## config.mk

```make
export PLATFORM = ihp-sg13g2
export DESIGN_NAME = rr_grant_arbiter
export DESIGN_NICKNAME = d
export VERILOG_FILES = /design/src/rtl/arb_pkg.sv /design/src/rtl/rr_pick.sv /design/src/rtl/rr_grant_arbiter.sv
export SDC_FILE = /design/constraint.sdc
export NUM_CORES = 1
export LEC_CHECK = 0
export ABC_CLOCK_PERIOD_IN_PS = 1100
export BUFFER_PORTS_ARGS = -buffer_cell sg13g2_buf_2
export CAP_MARGIN = 40
export CORE_AREA = 24 24 87 90
export DETAILED_ROUTE_END_ITERATION = 16
export DIE_AREA = 0 0 111 114
export PLACE_DENSITY = 0.73
export SKIP_CTS_REPAIR_TIMING = 1
export SLEW_MARGIN = 15
export SYNTH_ARGS = -nofsm -noshare
export SYNTH_HDL_FRONTEND = slang
export SYNTH_HIERARCHICAL = 1
export SYNTH_SLANG_ARGS = --single-unit
```

## constraint.sdc

```tcl
create_clock -name clk -period 1.1 [get_ports clk]
set_input_delay 0.11 -clock clk [delete_from_list [all_inputs] [get_ports clk]]
set_output_delay 0.11 -clock clk [all_outputs]
set_load 0.005 [all_outputs]
```

## src/rtl/arb_pkg.sv

```systemverilog
// Shared types and defaults for the round-robin grant arbiter.
package arb_pkg;

   typedef enum logic {
      IDLE  = 1'b0,
      GRANT = 1'b1
   } state_t;

   localparam int N_REQ_DEF    = 4;
   localparam int MAX_HOLD_DEF = 16;

endpackage

```

## src/rtl/rr_pick.sv

```systemverilog
// Rotating-priority picker: first set req bit at or after ptr, wrapping.
module rr_pick #(
   parameter int N  = 4,
   parameter int IW = $clog2(N)
) (
   input  logic [N-1:0]  req,
   input  logic [IW-1:0] ptr,
   output logic          valid,
   output logic [IW-1:0] idx
);

   always_comb begin
      int j;
      valid = 1'b0;
      idx   = '0;
      for (int i = 0; i < N; i++) begin
         j = int'(ptr) + i;
         if (j >= N) j = j - N;
         if (!valid && req[j]) begin
            valid = 1'b1;
            idx   = IW'(j);
         end
      end
   end

endmodule

```

## src/rtl/rr_grant_arbiter.sv

```systemverilog
// Round-robin arbiter with registered one-hot grant and bounded hold time.
module rr_grant_arbiter
   import arb_pkg::*;
#(
   parameter int N_REQ    = N_REQ_DEF,
   parameter int MAX_HOLD = MAX_HOLD_DEF
) (
   input  logic                     clk,
   input  logic                     rst,
   input  logic [N_REQ-1:0]         req,
   output logic [N_REQ-1:0]         gnt,
   output logic [$clog2(N_REQ)-1:0] gnt_id,
   output logic                     busy,
   output logic                     timeout
);

   localparam int IW = $clog2(N_REQ);
   localparam int HW = $clog2(MAX_HOLD);

   state_t            state, state_n;
   logic [N_REQ-1:0]  gnt_n;
   logic [IW-1:0]     id_n;
   logic [IW-1:0]     rr_ptr, ptr_n;
   logic [HW-1:0]     hold_cnt, hold_n;
   logic              to_n;
   logic              pick_valid;
   logic [IW-1:0]     pick_idx;
   logic [IW-1:0]     next_owner;

   rr_pick #(
      .N  (N_REQ),
      .IW (IW)
   ) u_pick (
      .req   (req),
      .ptr   (rr_ptr),
      .valid (pick_valid),
      .idx   (pick_idx)
   );

   assign next_owner = (gnt_id == IW'(N_REQ - 1)) ? '0 : gnt_id + 1'b1;
   assign busy       = |gnt;

   always_ff @(posedge clk) begin
      if (rst) begin
         state    <= IDLE;
         gnt      <= '0;
         gnt_id   <= '0;
         rr_ptr   <= '0;
         hold_cnt <= '0;
         timeout  <= 1'b0;
      end else begin
         state    <= state_n;
         gnt      <= gnt_n;
         gnt_id   <= id_n;
         rr_ptr   <= ptr_n;
         hold_cnt <= hold_n;
         timeout  <= to_n;
      end
   end

   always_comb begin
      state_n = state;
      gnt_n   = gnt;
      id_n    = gnt_id;
      ptr_n   = rr_ptr;
      hold_n  = hold_cnt;
      to_n    = 1'b0;
      unique case (state)
         IDLE: begin
            if (pick_valid) begin
               state_n = GRANT;
               gnt_n   = N_REQ'(1) << pick_idx;
               id_n    = pick_idx;
               hold_n  = '0;
            end
         end
         GRANT: begin
            // Owner drop and hold expiry share one release path.
            if (!req[gnt_id] || hold_cnt == HW'(MAX_HOLD - 1)) begin
               state_n = IDLE;
               gnt_n   = '0;
               id_n    = '0;
               hold_n  = '0;
               ptr_n   = next_owner;
               to_n    = req[gnt_id];
            end else begin
               hold_n = hold_cnt + 1'b1;
            end
         end
         default: state_n = IDLE;
      endcase
   end

   a_onehot: assert property (@(posedge clk) $onehot0(gnt));
   a_busy:   assert property (@(posedge clk) busy == (|gnt));
   a_rose:   assert property (@(posedge clk) disable iff (rst)
                $rose(busy) |-> $past(|req));
   a_to:     assert property (@(posedge clk) disable iff (rst)
                timeout |-> $fell(busy));

endmodule

```

Word level (Yosys, flattened, before mapping):

Index checks and enable logic that the tools add are counted.

* memories kept: 0
* bits of input ports: 6
* memory bits (writable): 0
* logic and storage cells: 82
* bits in read-only memories: 0
* latch bits: 0
* output and inout port bits: 8
* register bits after elaboration: 14

* add/subtract/negate cells: 9
* shift operators: 1
* eq/ne operators: 4
* reduce and logical (&&, ||, !) cells: 12
* magnitude comparators: 9
* multipliers: 0
* divide/modulo/power cells: 0
* bitwise logic cells: 2
* mux-type cells: 39

Operators with widths (number)
* < comparator 32 x 4 -> 1 bit, second input constant: 4
* two-way mux 32 bit: 4
* greater-or-equal comparator 32 x 4 -> 1 bit, second input constant: 3
* subtractor 32 x 4 -> 32 bit, second input constant: 3
* two-way mux 4 bit: 4
* one-hot mux 4 bit (2 select lines): 2
* two-way mux 1 bit: 15
* two-way mux 2 bit: 7
* binary-select mux 1 bit (select 2 bit): 5
* adder 2 x 2 -> 3 bit, second input constant: 2
* adder 4 x 1 -> 4 bit, second input constant: 1
* == test 4 bit, second input constant: 1
* zero test 1 bit: 4
* one-hot mux 2 bit (2 select lines): 1
* AND reduction 2 bit: 2
* OR reduction 4 bit: 1
* left shift 1 x 2 -> 4 bit, first input constant: 1
* subtractor 2 x 3 -> 4 bit, second input constant: 1
* adder 2 x 1 -> 3 bit, second input constant: 1
* greater-or-equal comparator 2 x 3 -> 1 bit, second input constant: 1
* logical AND 1 bit: 3
* < comparator 2 x 3 -> 1 bit, second input constant: 1
* OR reduction 3 bit: 1
* adder 2 x 1 -> 2 bit, second input constant: 1
* other kinds (6): 7

Logic depth before layout (Yosys ltp):

Gate-level depths: netlist (run 1).

* depth in word-level cells: 18
* gate-level depth with buffers: 7
* mapped depth without buffers: 7

Modules after synthesis:

The synthesis (run 1) kept the hierarchy.

By module, submodules not included
* rr_grant_arbiter: times used 1, area an instance 1442.4 um^2, cells an instance 89, sequential area each 685.8 um^2
* rr_pick: times used 1, area an instance 136.1 um^2, cells an instance 14, sequential area each 0.0 um^2

Worst setup path before layout (run 1):

No wires, ideal clock.

* kind: register -> register
* start: reg rr_ptr[1]
* end: reg gnt[0]
* stages on the path, launching flop included: 7
* setup time: 0.119 ns
* path slack: 0.070 ns
* path buffers: 0
* arrival time: 0.911 ns
* period minus slack after synthesis: 1.030 ns
* required time: 0.981 ns
* cells stage by stage: dfrbpq_1 mux2_1 a221oi_1 nor2_1 a21oi_1 nor2_1 a21o_1

* cells in the longest elaborated chain, start to end: 18
* elaborated cells on any way between the ends: 46

Ends and longest elaborated chain
* start: declaration: line rr_grant_arbiter.sv:23 `logic [IW-1:0] rr_ptr, ptr_n;`
* start signal: assignment: line rr_grant_arbiter.sv:55 `rr_ptr <= ptr_n;`
* parallel branches: the longest is 14 deep, another holds subtractor 32 x 4 -> 32 bit
* two-way mux 2 bit *: line rr_pick.sv:19 `if (!valid && req[j]) begin`
* via pick_idx[0]: line rr_grant_arbiter.sv:27 `logic [IW-1:0] pick_idx;`
* left shift 1 x 2 -> 4 bit *: line rr_grant_arbiter.sv:72 `gnt_n = N_REQ'(1) << pick_idx;`
* two-way mux 4 bit *: line rr_grant_arbiter.sv:70 `if (pick_valid) begin`
* one-hot mux 4 bit (2 select lines) *: line rr_grant_arbiter.sv:68 `unique case (state)`
* end signal: assignment: line rr_grant_arbiter.sv:53 `gnt <= gnt_n;`
* end: declaration: line rr_grant_arbiter.sv:11 `output logic [N_REQ-1:0] gnt,`

Mark *: on every way through the listed nets, which the timed path passes. The select of a mux whose other input is x is not followed.
A chain may end at the register's enable or synchronous reset.

Worst setup path after layout (run 1):

* start: reg rr_ptr[1]
* end: reg gnt[2]

The elaborated chain is that of the path after synthesis.

==> metrics.txt, run 1 <==
# TYPE chip_impl_metric gauge
chip_impl_info{name="startpoint_of_the_lowest_slack_hold_path",value="rst"} 1
chip_impl_metric{name="detailedRoute.firstPassIterationCount",unit=""} 4
chip_impl_metric{name="row_count",unit=""} 16
chip_impl_metric{name="setup-violations-final",unit=""} 0
chip_impl_metric{name="clock_sink_count",unit=""} 14
chip_impl_info{name="regToRegEndpoint",value="gnt[2]$_SDFFE_PP0P_"} 1
chip_impl_info{name="timing_worst_setup_path_type",value="flop to flop"} 1
chip_impl_metric{name="die_area",unit="um^2"} 12700
chip_impl_info{name="category_of_the_worst_setup_path_capture_point",value="flop"} 1
chip_impl_metric{name="syn_std_cell_area",unit="um^2"} 1580
chip_impl_metric{name="routedLengthmetal2",unit="um"} 1590
chip_impl_metric{name="dp_hpwl",unit="um"} 2060
chip_impl_metric{name="grt_antenna_before_repair",unit=""} 0
chip_impl_metric{name="initial_utilization",unit="%"} 41.5
chip_impl_metric{name="ff2ff_setup_slack",unit="ns"} 0.03
chip_impl_info{name="root_buffer",value="sg13g2_buf_2"} 1
chip_impl_metric{name="static-leakage-power",unit="nW"} 127
chip_impl_info{name="min-delay-path-class",value="input port to flop"} 1
chip_impl_metric{name="fanout_violations",unit=""} 0
chip_impl_metric{name="final.period_utilization",unit="%"} 97.2
chip_impl_metric{name="yosys_synthesis_warning_count",unit=""} 4
chip_impl_metric{name="syn-instance-count",unit=""} 103
chip_impl_metric{name="ctsHtreeMaxLevel",unit=""} 1
chip_impl_metric{name="timing.fmax",unit="MHz"} 935
chip_impl_metric{name="critical_path_arrival",unit="ns"} 1.15
chip_impl_metric{name="metal4RoutedLength",unit="um"} 29
chip_impl_metric{name="gr-total-overflow",unit=""} 0
chip_impl_metric{name="worst_ep_required_time",unit="ns"} 1.18
chip_impl_metric{name="vias_in_the_first_global_route",unit=""} 767
chip_impl_metric{name="total_power_density_per_cell_area",unit="nW/um^2"} 556
chip_impl_metric{name="multi_input_area",unit="um^2"} 842
chip_impl_info{name="timing.critical_path.from_type",value="flop"} 1
chip_impl_metric{name="slew_viol_final",unit=""} 0
chip_impl_metric{name="tightest_slew",unit="ns"} 0.237
chip_impl_metric{name="final-hold-violation-count",unit=""} 0
chip_impl_info{name="crit_start",value="rr_ptr[1]$_SDFFE_PP0P_"} 1
chip_impl_metric{name="finalCriticalPeriod",unit="ns"} 1.07
chip_impl_metric{name="clk_path_buf_depth",unit=""} 2
chip_impl_info{name="min_to",value="rr_ptr[0]$_SDFFE_PP0P_"} 1
chip_impl_metric{name="synth.avg_cell_area",unit="um^2"} 15.3
chip_impl_metric{name="synthToLayoutAreaGrowth",unit="%"} 18.3
chip_impl_metric{name="maxCapViolations",unit=""} 0
chip_impl_metric{name="setup_slack",unit="ns"} 0.0309
chip_impl_metric{name="finalNonFillerCells",unit=""} 135
chip_impl_metric{name="core_area",unit="um^2"} 3800
chip_impl_metric{name="slew-limit-headroom",unit="%"} 90.5
chip_impl_metric{name="critical_path_peak_fanout",unit=""} 5
chip_impl_metric{name="clock_slew_at_the_register_clock_pins_of_the_worst_setup_and_hold_paths",unit="ns"} 0.08
chip_impl_metric{name="n_fill_cell",unit=""} 238
chip_impl_metric{name="vias",unit=""} 790
chip_impl_info{name="status",value="finished clean"} 1
chip_impl_metric{name="rr_worst_depth",unit=""} 6
chip_impl_metric{name="timing.hold.worst_path_depth",unit=""} 3
chip_impl_metric{name="synth.ff_latch_count",unit=""} 14
chip_impl_metric{name="wl_per_cell",unit="um"} 20.9
chip_impl_metric{name="wirelength",unit="um"} 2820
chip_impl_info{name="clock_tree_from_tritoncts",value="done"} 1
chip_impl_metric{name="tritoncts.num_buffers",unit=""} 3
chip_impl_metric{name="io_buffers",unit=""} 13
chip_impl_metric{name="die_h",unit="um"} 114
chip_impl_metric{name="grt_max_degree",unit=""} 9
chip_impl_metric{name="first_iter_violations",unit=""} 67
chip_impl_metric{name="globalplace.congestion",unit=""} 0.475
chip_impl_metric{name="synth_seq_area_share",unit="%"} 43.4
chip_impl_metric{name="grt_first_pass_wirelength",unit="um"} 4460
chip_impl_metric{name="finalClockSkew",unit="ns"} 0.000215
chip_impl_metric{name="layout-drive-gt1-share",unit="%"} 20.0
chip_impl_metric{name="ir_worst_vdd",unit="uV"} 12700
chip_impl_metric{name="floorplan.tapcells",unit=""} 0
chip_impl_metric{name="worst_setup_slack_after_placement",unit="ns"} 0.0595
chip_impl_metric{name="gr-usage-all-layers",unit="%"} 3.14
chip_impl_metric{name="post-route-drc-count",unit=""} 0
chip_impl_info{name="reg2reg_from",value="rr_ptr[1]$_SDFFE_PP0P_"} 1
chip_impl_metric{name="area.sequential",unit="um^2"} 688
chip_impl_metric{name="num_antenna_cells",unit=""} 0
chip_impl_metric{name="routed_via_density",unit=""} 5.85
chip_impl_metric{name="ioPinCount",unit=""} 14
chip_impl_metric{name="synth_cell_types",unit=""} 27
chip_impl_metric{name="numPlacedInstances",unit=""} 129
chip_impl_metric{name="dieWidth",unit="um"} 111
chip_impl_metric{name="remaining_antenna_violation_count",unit=""} 0
chip_impl_metric{name="wl_metal3",unit="um"} 1200
chip_impl_metric{name="clk-insertion-delay-late",unit="ns"} 0.18
chip_impl_metric{name="layout.nets",unit=""} 143
[critical path: stages (launching register included)]
cell and delay [ns]:
sg13g2_dfrbpq_1 0.21, sg13g2_mux2_1 0.18, sg13g2_a221oi_1 0.18, sg13g2_buf_2 0.14, sg13g2_nand3b_1 0.08, sg13g2_a21oi_1 0.07
sg13g2_a21o_1 0.11
[through the flow]
stage | power (mW) | utilization [%] | setup TNS (ns) | area, um^2 | hold WS (ns)
finish | 1.04 | 49.1 | 0 | 1870 | 0.183
floorplan | 0.834 | - | 0 | 1670 | 0.265
CTS | 1.03 | 47.8 | 0 | 1820 | 0.180
global placement | 0.876 | 47.0 | 0 | 1790 | 0.298
global route | 1.08 | 49.1 | -0.259 | 1870 | 0.179
detailed placement | 0.879 | 47.0 | 0 | 1790 | 0.321
[layout by cell type (no fill, tap or decap), drive strengths merged]
cell type and n:
a21o 7, a22oi 1, nor2b 6, o21ai 3, mux2 6, nand3b 2
a221oi 2, and2 4, buf 23, nand2b 11, or4 2, nand2 6
inv 6, nor4 1, nand4 1, nor2 5, nand3 4, xnor2 1
nor3 1, dfrbpq 14, xor2 1, a21oi 12, tiehi 14, and4 1
or2 1
[state kept, by name, indices dropped and copies added, names as in the netlist]
signal and cells:
rr_ptr 2, state 1, gnt 4, hold_cnt 4
timeout 1, gnt_id 2
[routing by layer]
| metal | track usage [%] | share of wire, % | up-vias |
|---|---|---|---|
| Metal5 | 0 | 0 | - |
| Metal4 | 0 | 1.0 | 0 |
| Metal3 | 4.89 | 42 | 6 |
| Metal2 | 8.10 | 56 | 368 |
| Metal1 | - | - | 416 |
[worst max path at each step]
stage | slack (ns) | end | cells past startpoint
CTS | 0.03 | gnt[0]$_SDFFE_PP0P_ | 9
detailed placement | 0.06 | gnt[0]$_SDFFE_PP0P_ | 9
global route | -0.07 | gnt[2]$_SDFFE_PP0P_ | 8
floorplan | 0.07 | gnt[0]$_SDFFE_PP0P_ | 6
finish | 0.03 | gnt[2]$_SDFFE_PP0P_ | 6
global placement | 0.07 | gnt[0]$_SDFFE_PP0P_ | 9
[cell usage after synthesis, drive strengths merged]
library cell	count	area [um^2]
dfrbpq	14	686
a21oi	12	109
nand2b	11	99.8
a21o	7	88.9
inv	6	32.7
mux2	6	112
nand2	6	43.5
nor2b	6	54.4
nor2	5	36.3
and2	4	36.3
buf	4	30.8
nand3	4	36.3
o21ai	3	27.2
a221oi	2	29.0
nand3b	2	25.4
or4	2	29.0
a22oi	1	10.8
and4	1	14.5
nand4	1	10.9
nor3	1	9.07
nor4	1	10.9
or2	1	9.07
tiehi	1	7.26
xnor2	1	14.5
xor2	1	14.5
[cell families (layout without fill, tap and decap cells)]
family	Yosys count	in the layout	synth area share [%]
XOR/XNOR	2	2	1.84
other	1	14	0.460
AO/OA/AOI/OAI	25	25	16.8
AND/OR/NAND/NOR	45	45	26.3
flip-flops	14	14	43.4
buffers and inverters	10	29	4.02
multiplexers	6	6	7.13
[where the power goes]
group	internal (mW)	switching [mW]
Sequential	0.712	0.0199
Clock	0.0552	0.106
Combinational	0.0750	0.0694
[area by class of cell]
cell class	instances	area share, %
inverter	6	1.75
clock buffer	3	1.46
tie	14	5.44
timing repair buffer	20	9.43
sequential	14	36.8
multi-input combinational	78	45.1
No activity file was read; power rests on OpenSTA's default activity.
==> inputs of run 2 (changes only) <==
- CORE_AREA: 24 24 87 90 -> not set
- CORE_MARGIN: not set -> 24
- CORE_UTILIZATION: not set -> 30
- DIE_AREA: 0 0 111 114 -> not set
- PLACE_DENSITY: 0.73 -> 0.59
==> metrics.txt, run 2 (synthesized netlist as in run 1, its figures left out) <==
# TYPE chip_impl_metric gauge
chip_impl_info{name="timing.critical_path.from_type",value="flop"} 1
chip_impl_metric{name="tritoncts.num_buffers",unit=""} 3
chip_impl_metric{name="remaining_antenna_violation_count",unit=""} 0
chip_impl_metric{name="wirelength",unit="um"} 2750
chip_impl_metric{name="final-hold-violation-count",unit=""} 0
chip_impl_metric{name="gr-total-overflow",unit=""} 0
chip_impl_metric{name="worst_setup_slack_after_placement",unit="ns"} 0.0401
chip_impl_info{name="biggestRegsByFlops",value="gnt (4), hold_cnt (4)"} 1
chip_impl_metric{name="num_antenna_cells",unit=""} 0
chip_impl_metric{name="layout.nets",unit=""} 143
chip_impl_metric{name="fanout_violations",unit=""} 0
chip_impl_metric{name="die_area",unit="um^2"} 14500
chip_impl_metric{name="clock_sink_count",unit=""} 14
chip_impl_metric{name="finalClockSkew",unit="ns"} 0.00163
chip_impl_info{name="mostFrequentLayoutCell",value="sg13g2_buf_2"} 1
chip_impl_info{name="clock_tree_from_tritoncts",value="done"} 1
chip_impl_metric{name="worst_ep_required_time",unit="ns"} 1.16
chip_impl_metric{name="dpl_cell_area",unit="um^2"} 1800
chip_impl_metric{name="critical-path-max-stage-delay",unit="ns"} 0.19
chip_impl_info{name="status",value="finished clean"} 1
chip_impl_metric{name="final_cell_area",unit="um^2"} 1860
chip_impl_metric{name="layout-drive-gt1-share",unit="%"} 15.6
chip_impl_metric{name="globalplace.congestion",unit=""} 0.477
chip_impl_metric{name="clk-insertion-delay-late",unit="ns"} 0.17
chip_impl_metric{name="initial_utilization",unit="%"} 32.0
chip_impl_metric{name="floorplan.tapcells",unit=""} 0
chip_impl_metric{name="grt_antenna_before_repair",unit=""} 0
chip_impl_info{name="cp_cell_sequence",value="buf_2 -> a21oi_1 -> o21ai_1 -> a21oi_1 -> nand3_1 -> a21oi_1 -> a21o_1"} 1
chip_impl_metric{name="critical_path_arrival",unit="ns"} 1.08
chip_impl_metric{name="routed_via_density",unit=""} 5.51
chip_impl_metric{name="grt_first_pass_wirelength",unit="um"} 4740
chip_impl_metric{name="finalCriticalPeriod",unit="ns"} 1.02
chip_impl_info{name="category_of_the_worst_setup_path_capture_point",value="flop"} 1
chip_impl_metric{name="post-route-drc-count",unit=""} 0
chip_impl_metric{name="die_h",unit="um"} 121
chip_impl_metric{name="ctsHtreeMaxLevel",unit=""} 1
chip_impl_info{name="root_buffer",value="sg13g2_buf_4"} 1
chip_impl_info{name="crit_path_top_delay_cell",value="sg13g2_dfrbpq_1"} 1
chip_impl_info{name="min-delay-path-class",value="input port to flop"} 1
chip_impl_metric{name="setup_slack",unit="ns"} 0.0827
chip_impl_metric{name="wl_per_cell",unit="um"} 20.3
chip_impl_metric{name="first_iter_violations",unit=""} 36
chip_impl_metric{name="synthToLayoutAreaGrowth",unit="%"} 18.0
chip_impl_metric{name="total_power_density_per_cell_area",unit="nW/um^2"} 579
chip_impl_metric{name="static-leakage-power",unit="nW"} 196
chip_impl_metric{name="setup-violations-final",unit=""} 0
chip_impl_info{name="rsz0062_at_grt",value="yes"} 1
chip_impl_metric{name="fin_util",unit="%"} 37.8
chip_impl_metric{name="clk_path_buf_depth",unit=""} 2
chip_impl_metric{name="vias",unit=""} 744
chip_impl_metric{name="detailedRoute.firstPassIterationCount",unit=""} 2
chip_impl_metric{name="clock_slew_at_the_register_clock_pins_of_the_worst_setup_and_hold_paths",unit="ns"} 0.05
chip_impl_metric{name="vias_in_the_first_global_route",unit=""} 785
chip_impl_metric{name="dieWidth",unit="um"} 121
chip_impl_metric{name="critical_path_peak_fanout",unit=""} 5
chip_impl_metric{name="ir_worst_vdd",unit="uV"} 5200
chip_impl_metric{name="timing.fmax",unit="MHz"} 983
chip_impl_info{name="critical_path.top_delay_family",value="compound AO/OA/AOI/OAI gates"} 1
chip_impl_metric{name="slew_viol_final",unit=""} 0
chip_impl_metric{name="gr-usage-all-layers",unit="%"} 2.91
chip_impl_metric{name="io_buffers",unit=""} 13
chip_impl_metric{name="maxCapViolations",unit=""} 0
chip_impl_metric{name="slew-limit-headroom",unit="%"} 90.1
chip_impl_metric{name="row_count",unit=""} 18
chip_impl_metric{name="critical_path.n_buffers_inverters",unit=""} 1
chip_impl_metric{name="final.period_utilization",unit="%"} 92.5
chip_impl_metric{name="dp_hpwl",unit="um"} 2200
chip_impl_metric{name="core_area",unit="um^2"} 4930
chip_impl_metric{name="grt_max_degree",unit=""} 9
chip_impl_info{name="crit_path_frequent_cell",value="sg13g2_a21oi_1"} 1
chip_impl_info{name="timing_worst_setup_path_type",value="flop to flop"} 1
chip_impl_info{name="final_cell_mix",value="sg13g2_buf_2, sg13g2_dfrbpq_1, sg13g2_tiehi"} 1
chip_impl_metric{name="ioPinCount",unit=""} 14
chip_impl_metric{name="tightest_slew",unit="ns"} 0.248
-- run 2: path summary, 6_finish.rpt --
check	startpoint	endpoint	slack, ns	depth (start not counted)
max	rr_ptr[1]$_SDFFE_PP0P_	gnt[3]$_SDFFE_PP0P_	0.08	7
min	rst	rr_ptr[0]$_SDFFE_PP0P_	0.20	3
max reg2reg	rr_ptr[1]$_SDFFE_PP0P_	gnt[3]$_SDFFE_PP0P_	0.08	7
min reg2reg	hold_cnt[3]$_SDFFE_PP0P_	hold_cnt[3]$_SDFFE_PP0P_	0.33	2
-- run 2: stage by stage --
step	setup TNS (ns)	hold slack (ns)	instances	power [mW]
finish	0	0.200	135	1.08
CTS	0	0.196	134	1.09
global route	-0.0553	0.203	135	1.13
floorplan	0	0.265	116	0.834
global placement	0	0.301	131	0.879
detailed placement	0	0.326	131	0.883
-- run 2: tightest hold or removal path, delay by kind of cell --
kind | cells | cell delay (ns)
AND/OR/NAND/NOR | 1 | 0.04
multiplexers | 1 | 0.10
buffers and inverters | 1 | 0.08
-- run 2: routing by layer --
metal   up-vias  share of wire [%]  wire length (um)  global-route usage, %
Metal3        6                 44              1200                   4.84
Metal4        0               0.69                19                      0
Metal2      320                 55              1520                   7.05
Metal5        -                  0                 0                      0
Metal1      418                  -                 -                      -
-- run 2: layout make-up --
class	count	area [um^2]
fill	331	3070
multi-input combinational	78	827
sequential	14	686
timing repair buffer	20	172
tie	14	102
clock buffer	3	43.5
inverter	6	32.7
-- run 2: power by group --
part	switching (mW)	internal, mW
clock network	0.103	0.101
logic	0.0679	0.0723
registers	0.0172	0.717
total	0.188	0.890
==> inputs of run 3 (changes only) <==
- ABC_AREA: not set -> 1
- CORE_ASPECT_RATIO: not set -> 1.4
- CORE_MARGIN: 24 -> 25
- PLACE_DENSITY: 0.59 -> 0.58
==> metrics.txt, run 3 <==
# TYPE chip_impl_metric gauge
chip_impl_metric{name="power.total",unit="mW"} 2.38
chip_impl_metric{name="layout-drive-gt1-share",unit="%"} 29.8
chip_impl_metric{name="wl_per_cell",unit="um"} 16.4
chip_impl_metric{name="post-route-drc-count",unit=""} 0
chip_impl_metric{name="grt_first_pass_wirelength",unit="um"} 5350
chip_impl_metric{name="layout.nets",unit=""} 213
chip_impl_metric{name="wirelength",unit="um"} 3370
chip_impl_metric{name="io_buffers",unit=""} 13
chip_impl_metric{name="final.period_utilization",unit="%"} 108
chip_impl_metric{name="routed_via_density",unit=""} 4.78
chip_impl_metric{name="globalplace.congestion",unit=""} 0.473
chip_impl_metric{name="timing.hold.worst_path_depth",unit=""} 4
chip_impl_info{name="final_cell_mix",value="sg13g2_nand2_1, sg13g2_nand2_2, sg13g2_buf_1"} 1
chip_impl_metric{name="critical_path_arrival",unit="ns"} 1.24
chip_impl_metric{name="ioPinCount",unit=""} 14
chip_impl_metric{name="synth_cell_types",unit=""} 24
chip_impl_metric{name="total_power_density_per_cell_area",unit="nW/um^2"} 995
chip_impl_info{name="category_of_the_worst_setup_path_capture_point",value="flop"} 1
chip_impl_metric{name="dp_hpwl",unit="um"} 2780
chip_impl_metric{name="timing.fmax",unit="MHz"} 841
chip_impl_metric{name="grt_max_degree",unit=""} 8
chip_impl_metric{name="clock_slew_at_the_register_clock_pins_of_the_worst_setup_and_hold_paths",unit="ns"} 0.05
chip_impl_info{name="reg2reg_from",value="rr_ptr[0]$_SDFFE_PP0P_"} 1
chip_impl_info{name="ys.flop_type",value="sg13g2_dfrbpq_1"} 1
chip_impl_metric{name="gr-total-overflow",unit=""} 0
chip_impl_info{name="ys_top_cells_by_count",value="sg13g2_nand2_1, sg13g2_inv_1, sg13g2_nand3_1"} 1
chip_impl_metric{name="power.clock.fraction",unit="%"} 8.4
chip_impl_metric{name="setup_slack",unit="ns"} -0.0889
chip_impl_metric{name="syn_std_cell_area",unit="um^2"} 1900
chip_impl_metric{name="maxCapViolations",unit=""} 0
chip_impl_metric{name="num_antenna_cells",unit=""} 0
chip_impl_metric{name="rr_worst_depth",unit=""} 12
chip_impl_info{name="timing_worst_setup_path_type",value="flop to flop"} 1
chip_impl_metric{name="p_comb_share",unit="%"} 50.7
chip_impl_metric{name="critical_path_peak_fanout",unit=""} 7
chip_impl_metric{name="ff2ff_setup_slack",unit="ns"} -0.09
chip_impl_metric{name="vias",unit=""} 980
chip_impl_metric{name="p_int",unit="mW"} 1.55
chip_impl_metric{name="core_area",unit="um^2"} 6050
chip_impl_metric{name="fin_util",unit="%"} 39.4
chip_impl_metric{name="die_area",unit="um^2"} 16900
chip_impl_info{name="status",value="complete, but fails checks"} 1
chip_impl_metric{name="slew_viol_final",unit=""} 0
chip_impl_info{name="mostFrequentLayoutCell",value="sg13g2_nand2_1"} 1
chip_impl_metric{name="metal2_usage",unit="%"} 7.54
chip_impl_metric{name="final_cell_area",unit="um^2"} 2390
chip_impl_metric{name="tritoncts.num_buffers",unit=""} 3
chip_impl_metric{name="clk-insertion-delay-late",unit="ns"} 0.17
chip_impl_metric{name="worst_ep_required_time",unit="ns"} 1.16
chip_impl_metric{name="initial_utilization",unit="%"} 31.3
chip_impl_metric{name="clock_sink_count",unit=""} 14
chip_impl_info{name="gr_peak_layer",value="Metal2"} 1
chip_impl_metric{name="synth_seq_area_share",unit="%"} 36.2
chip_impl_metric{name="yosysTopAreaCellShare",unit="%"} 36.2
chip_impl_metric{name="setup-violations-final",unit=""} 11
chip_impl_metric{name="gr-usage-all-layers",unit="%"} 2.74
chip_impl_metric{name="detailedRoute.firstPassIterationCount",unit=""} 4
chip_impl_info{name="post-synth-top-area-cell",value="sg13g2_dfrbpq_1"} 1
chip_impl_info{name="startpoint_of_the_lowest_slack_hold_path",value="rst"} 1
chip_impl_info{name="rsz0062_at_grt",value="yes"} 1
chip_impl_metric{name="share_seq_of_total_power",unit="%"} 40.9
chip_impl_info{name="synthMostInstantiatedCell",value="sg13g2_nand2_1"} 1
chip_impl_info{name="failed_checks",value="setup timing"} 1
chip_impl_metric{name="floorplan.tapcells",unit=""} 0
chip_impl_metric{name="static-leakage-power",unit="nW"} 233
chip_impl_metric{name="ctsHtreeMaxLevel",unit=""} 1
chip_impl_info{name="regToRegEndpoint",value="hold_cnt[2]$_SDFFE_PP0P_"} 1
chip_impl_info{name="synth.area.top_cells",value="sg13g2_dfrbpq_1, sg13g2_nand2_1, sg13g2_nand3_1"} 1
chip_impl_metric{name="vias_in_the_first_global_route",unit=""} 940
chip_impl_metric{name="synth.ff_latch_count",unit=""} 14
chip_impl_metric{name="first_iter_violations",unit=""} 54
chip_impl_info{name="min-delay-path-class",value="input port to flop"} 1
chip_impl_info{name="min_to",value="rr_ptr[1]$_SDFFE_PP0P_"} 1
chip_impl_metric{name="syn-instance-count",unit=""} 151
chip_impl_metric{name="grt_antenna_before_repair",unit=""} 0
chip_impl_metric{name="n_fill_cell",unit=""} 427
chip_impl_metric{name="tightest_slew",unit="ns"} 0.184
chip_impl_metric{name="clk_path_buf_depth",unit=""} 2
chip_impl_info{name="clock_tree_from_tritoncts",value="done"} 1
chip_impl_metric{name="finalCriticalPeriod",unit="ns"} 1.19
chip_impl_metric{name="fanout_violations",unit=""} 0
chip_impl_info{name="timing.critical_path.from_type",value="flop"} 1
chip_impl_metric{name="power_switching_share",unit="%"} 34.9
chip_impl_metric{name="ir_worst_vdd",unit="uV"} 9050
chip_impl_metric{name="slew-limit-headroom",unit="%"} 92.7
chip_impl_metric{name="dpl_cell_area",unit="um^2"} 2270
chip_impl_metric{name="synthToLayoutAreaGrowth",unit="%"} 25.9
chip_impl_metric{name="power_switching",unit="uW"} 828
chip_impl_metric{name="row_count",unit=""} 24
chip_impl_metric{name="gr-usage-metal3",unit="%"} 3.85
chip_impl_metric{name="metal4_track_utilization_from_global_routing",unit="%"} 0
chip_impl_info{name="biggestRegsByFlops",value="gnt (4), hold_cnt (4)"} 1
chip_impl_metric{name="final-hold-violation-count",unit=""} 0
chip_impl_metric{name="worst_setup_slack_after_placement",unit="ns"} -0.125
chip_impl_metric{name="die_h",unit="um"} 144
chip_impl_metric{name="yosys_synthesis_warning_count",unit=""} 4
chip_impl_metric{name="synth.avg_cell_area",unit="um^2"} 12.6
chip_impl_metric{name="finalClockSkew",unit="ns"} 0.000863
chip_impl_info{name="root_buffer",value="sg13g2_buf_4"} 1
chip_impl_metric{name="dieWidth",unit="um"} 117
chip_impl_metric{name="remaining_antenna_violation_count",unit=""} 0
[run 3: cell types whose count changed after synthesis, moves of 7 or more]
cell,delta
sg13g2_nand2b_1,-8
sg13g2_nand3_1,+12
sg13g2_nand2_2,+13
sg13g2_a21o_1,-7
sg13g2_a21oi_1,-9
sg13g2_inv_1,+11
sg13g2_nand2_1,+35
[run 3: power groups by stage]
stage	Clock [mW]	Sequential (mW)	Combinational, mW
finish	0.200	0.972	1.20
detailed placement	0	0.980	1.13
floorplan	0	0.974	0.767
global route	0.228	0.991	1.36
CTS	0.215	0.969	1.13
global placement	0	0.979	1.13
[run 3: worst max path at each step]
stage,from,endpoint,cells after the start
2_1_floorplan,rr_ptr[0]$_SDFFE_PP0P_,gnt[2]$_SDFFE_PP0P_,13
5_1_grt,rr_ptr[0]$_SDFFE_PP0P_,gnt[1]$_SDFFE_PP0P_,14
6_report,rr_ptr[0]$_SDFFE_PP0P_,hold_cnt[2]$_SDFFE_PP0P_,12
3_5_place_dp,rr_ptr[0]$_SDFFE_PP0P_,gnt[2]$_SDFFE_PP0P_,12
3_3_place_gp,rr_ptr[0]$_SDFFE_PP0P_,hold_cnt[2]$_SDFFE_PP0P_,10
4_1_cts,rr_ptr[0]$_SDFFE_PP0P_,hold_cnt[2]$_SDFFE_PP0P_,10
[run 3: cells by family after synthesis]
kind of cell / share of synthesized area, %
AOI/OAI and AO/OA: 5.93
buffers and inverters: 9.57
and+or+nand+nor: 45.6
xor gates and xnor gates: 2.30
other: 0.383
DFF: 36.2
[run 3: per-stage QoR]
step	hold WS [ns]	cells	setup TNS, ns
after floorplan	0.231	164	0
after global routing	0.162	205	-1.93
after CTS	0.154	203	-1.45
after global placement	0.270	200	-1.10
final	0.160	205	-0.825
after detailed placement	0.276	200	-1.12
[run 3: routing by layer]
| metal | wire length [um] | part of all wire [%] |
|---|---|---|
| Metal2 | 2080 | 62 |
| Metal3 | 1220 | 36 |
| Metal4 | 73 | 2.2 |
| Metal5 | 0 | 0 |
[run 3: critical path, stage by stage (launching register included)]
cell	delay, ns
sg13g2_dfrbpq_2	0.21
sg13g2_buf_8	0.08
sg13g2_inv_8	0.03
sg13g2_nand2_2	0.03
sg13g2_nand2_2	0.05
sg13g2_nor2_2	0.09
sg13g2_buf_1	0.10
sg13g2_buf_1	0.08
sg13g2_nand2b_2	0.07
sg13g2_nor2_1	0.08
sg13g2_buf_2	0.11
sg13g2_nand2_1	0.07
sg13g2_a21oi_2	0.07
[run 3: final cells by class]
cell class	count	area (um^2)	area share, %
inverters	20	132	5.55
repair buffers	40	359	15.0
tie cells	14	102	4.26
multi-input cells	114	1060	44.5
flip-flops and latches	14	688	28.8
clock buffers	3	43.5	1.82
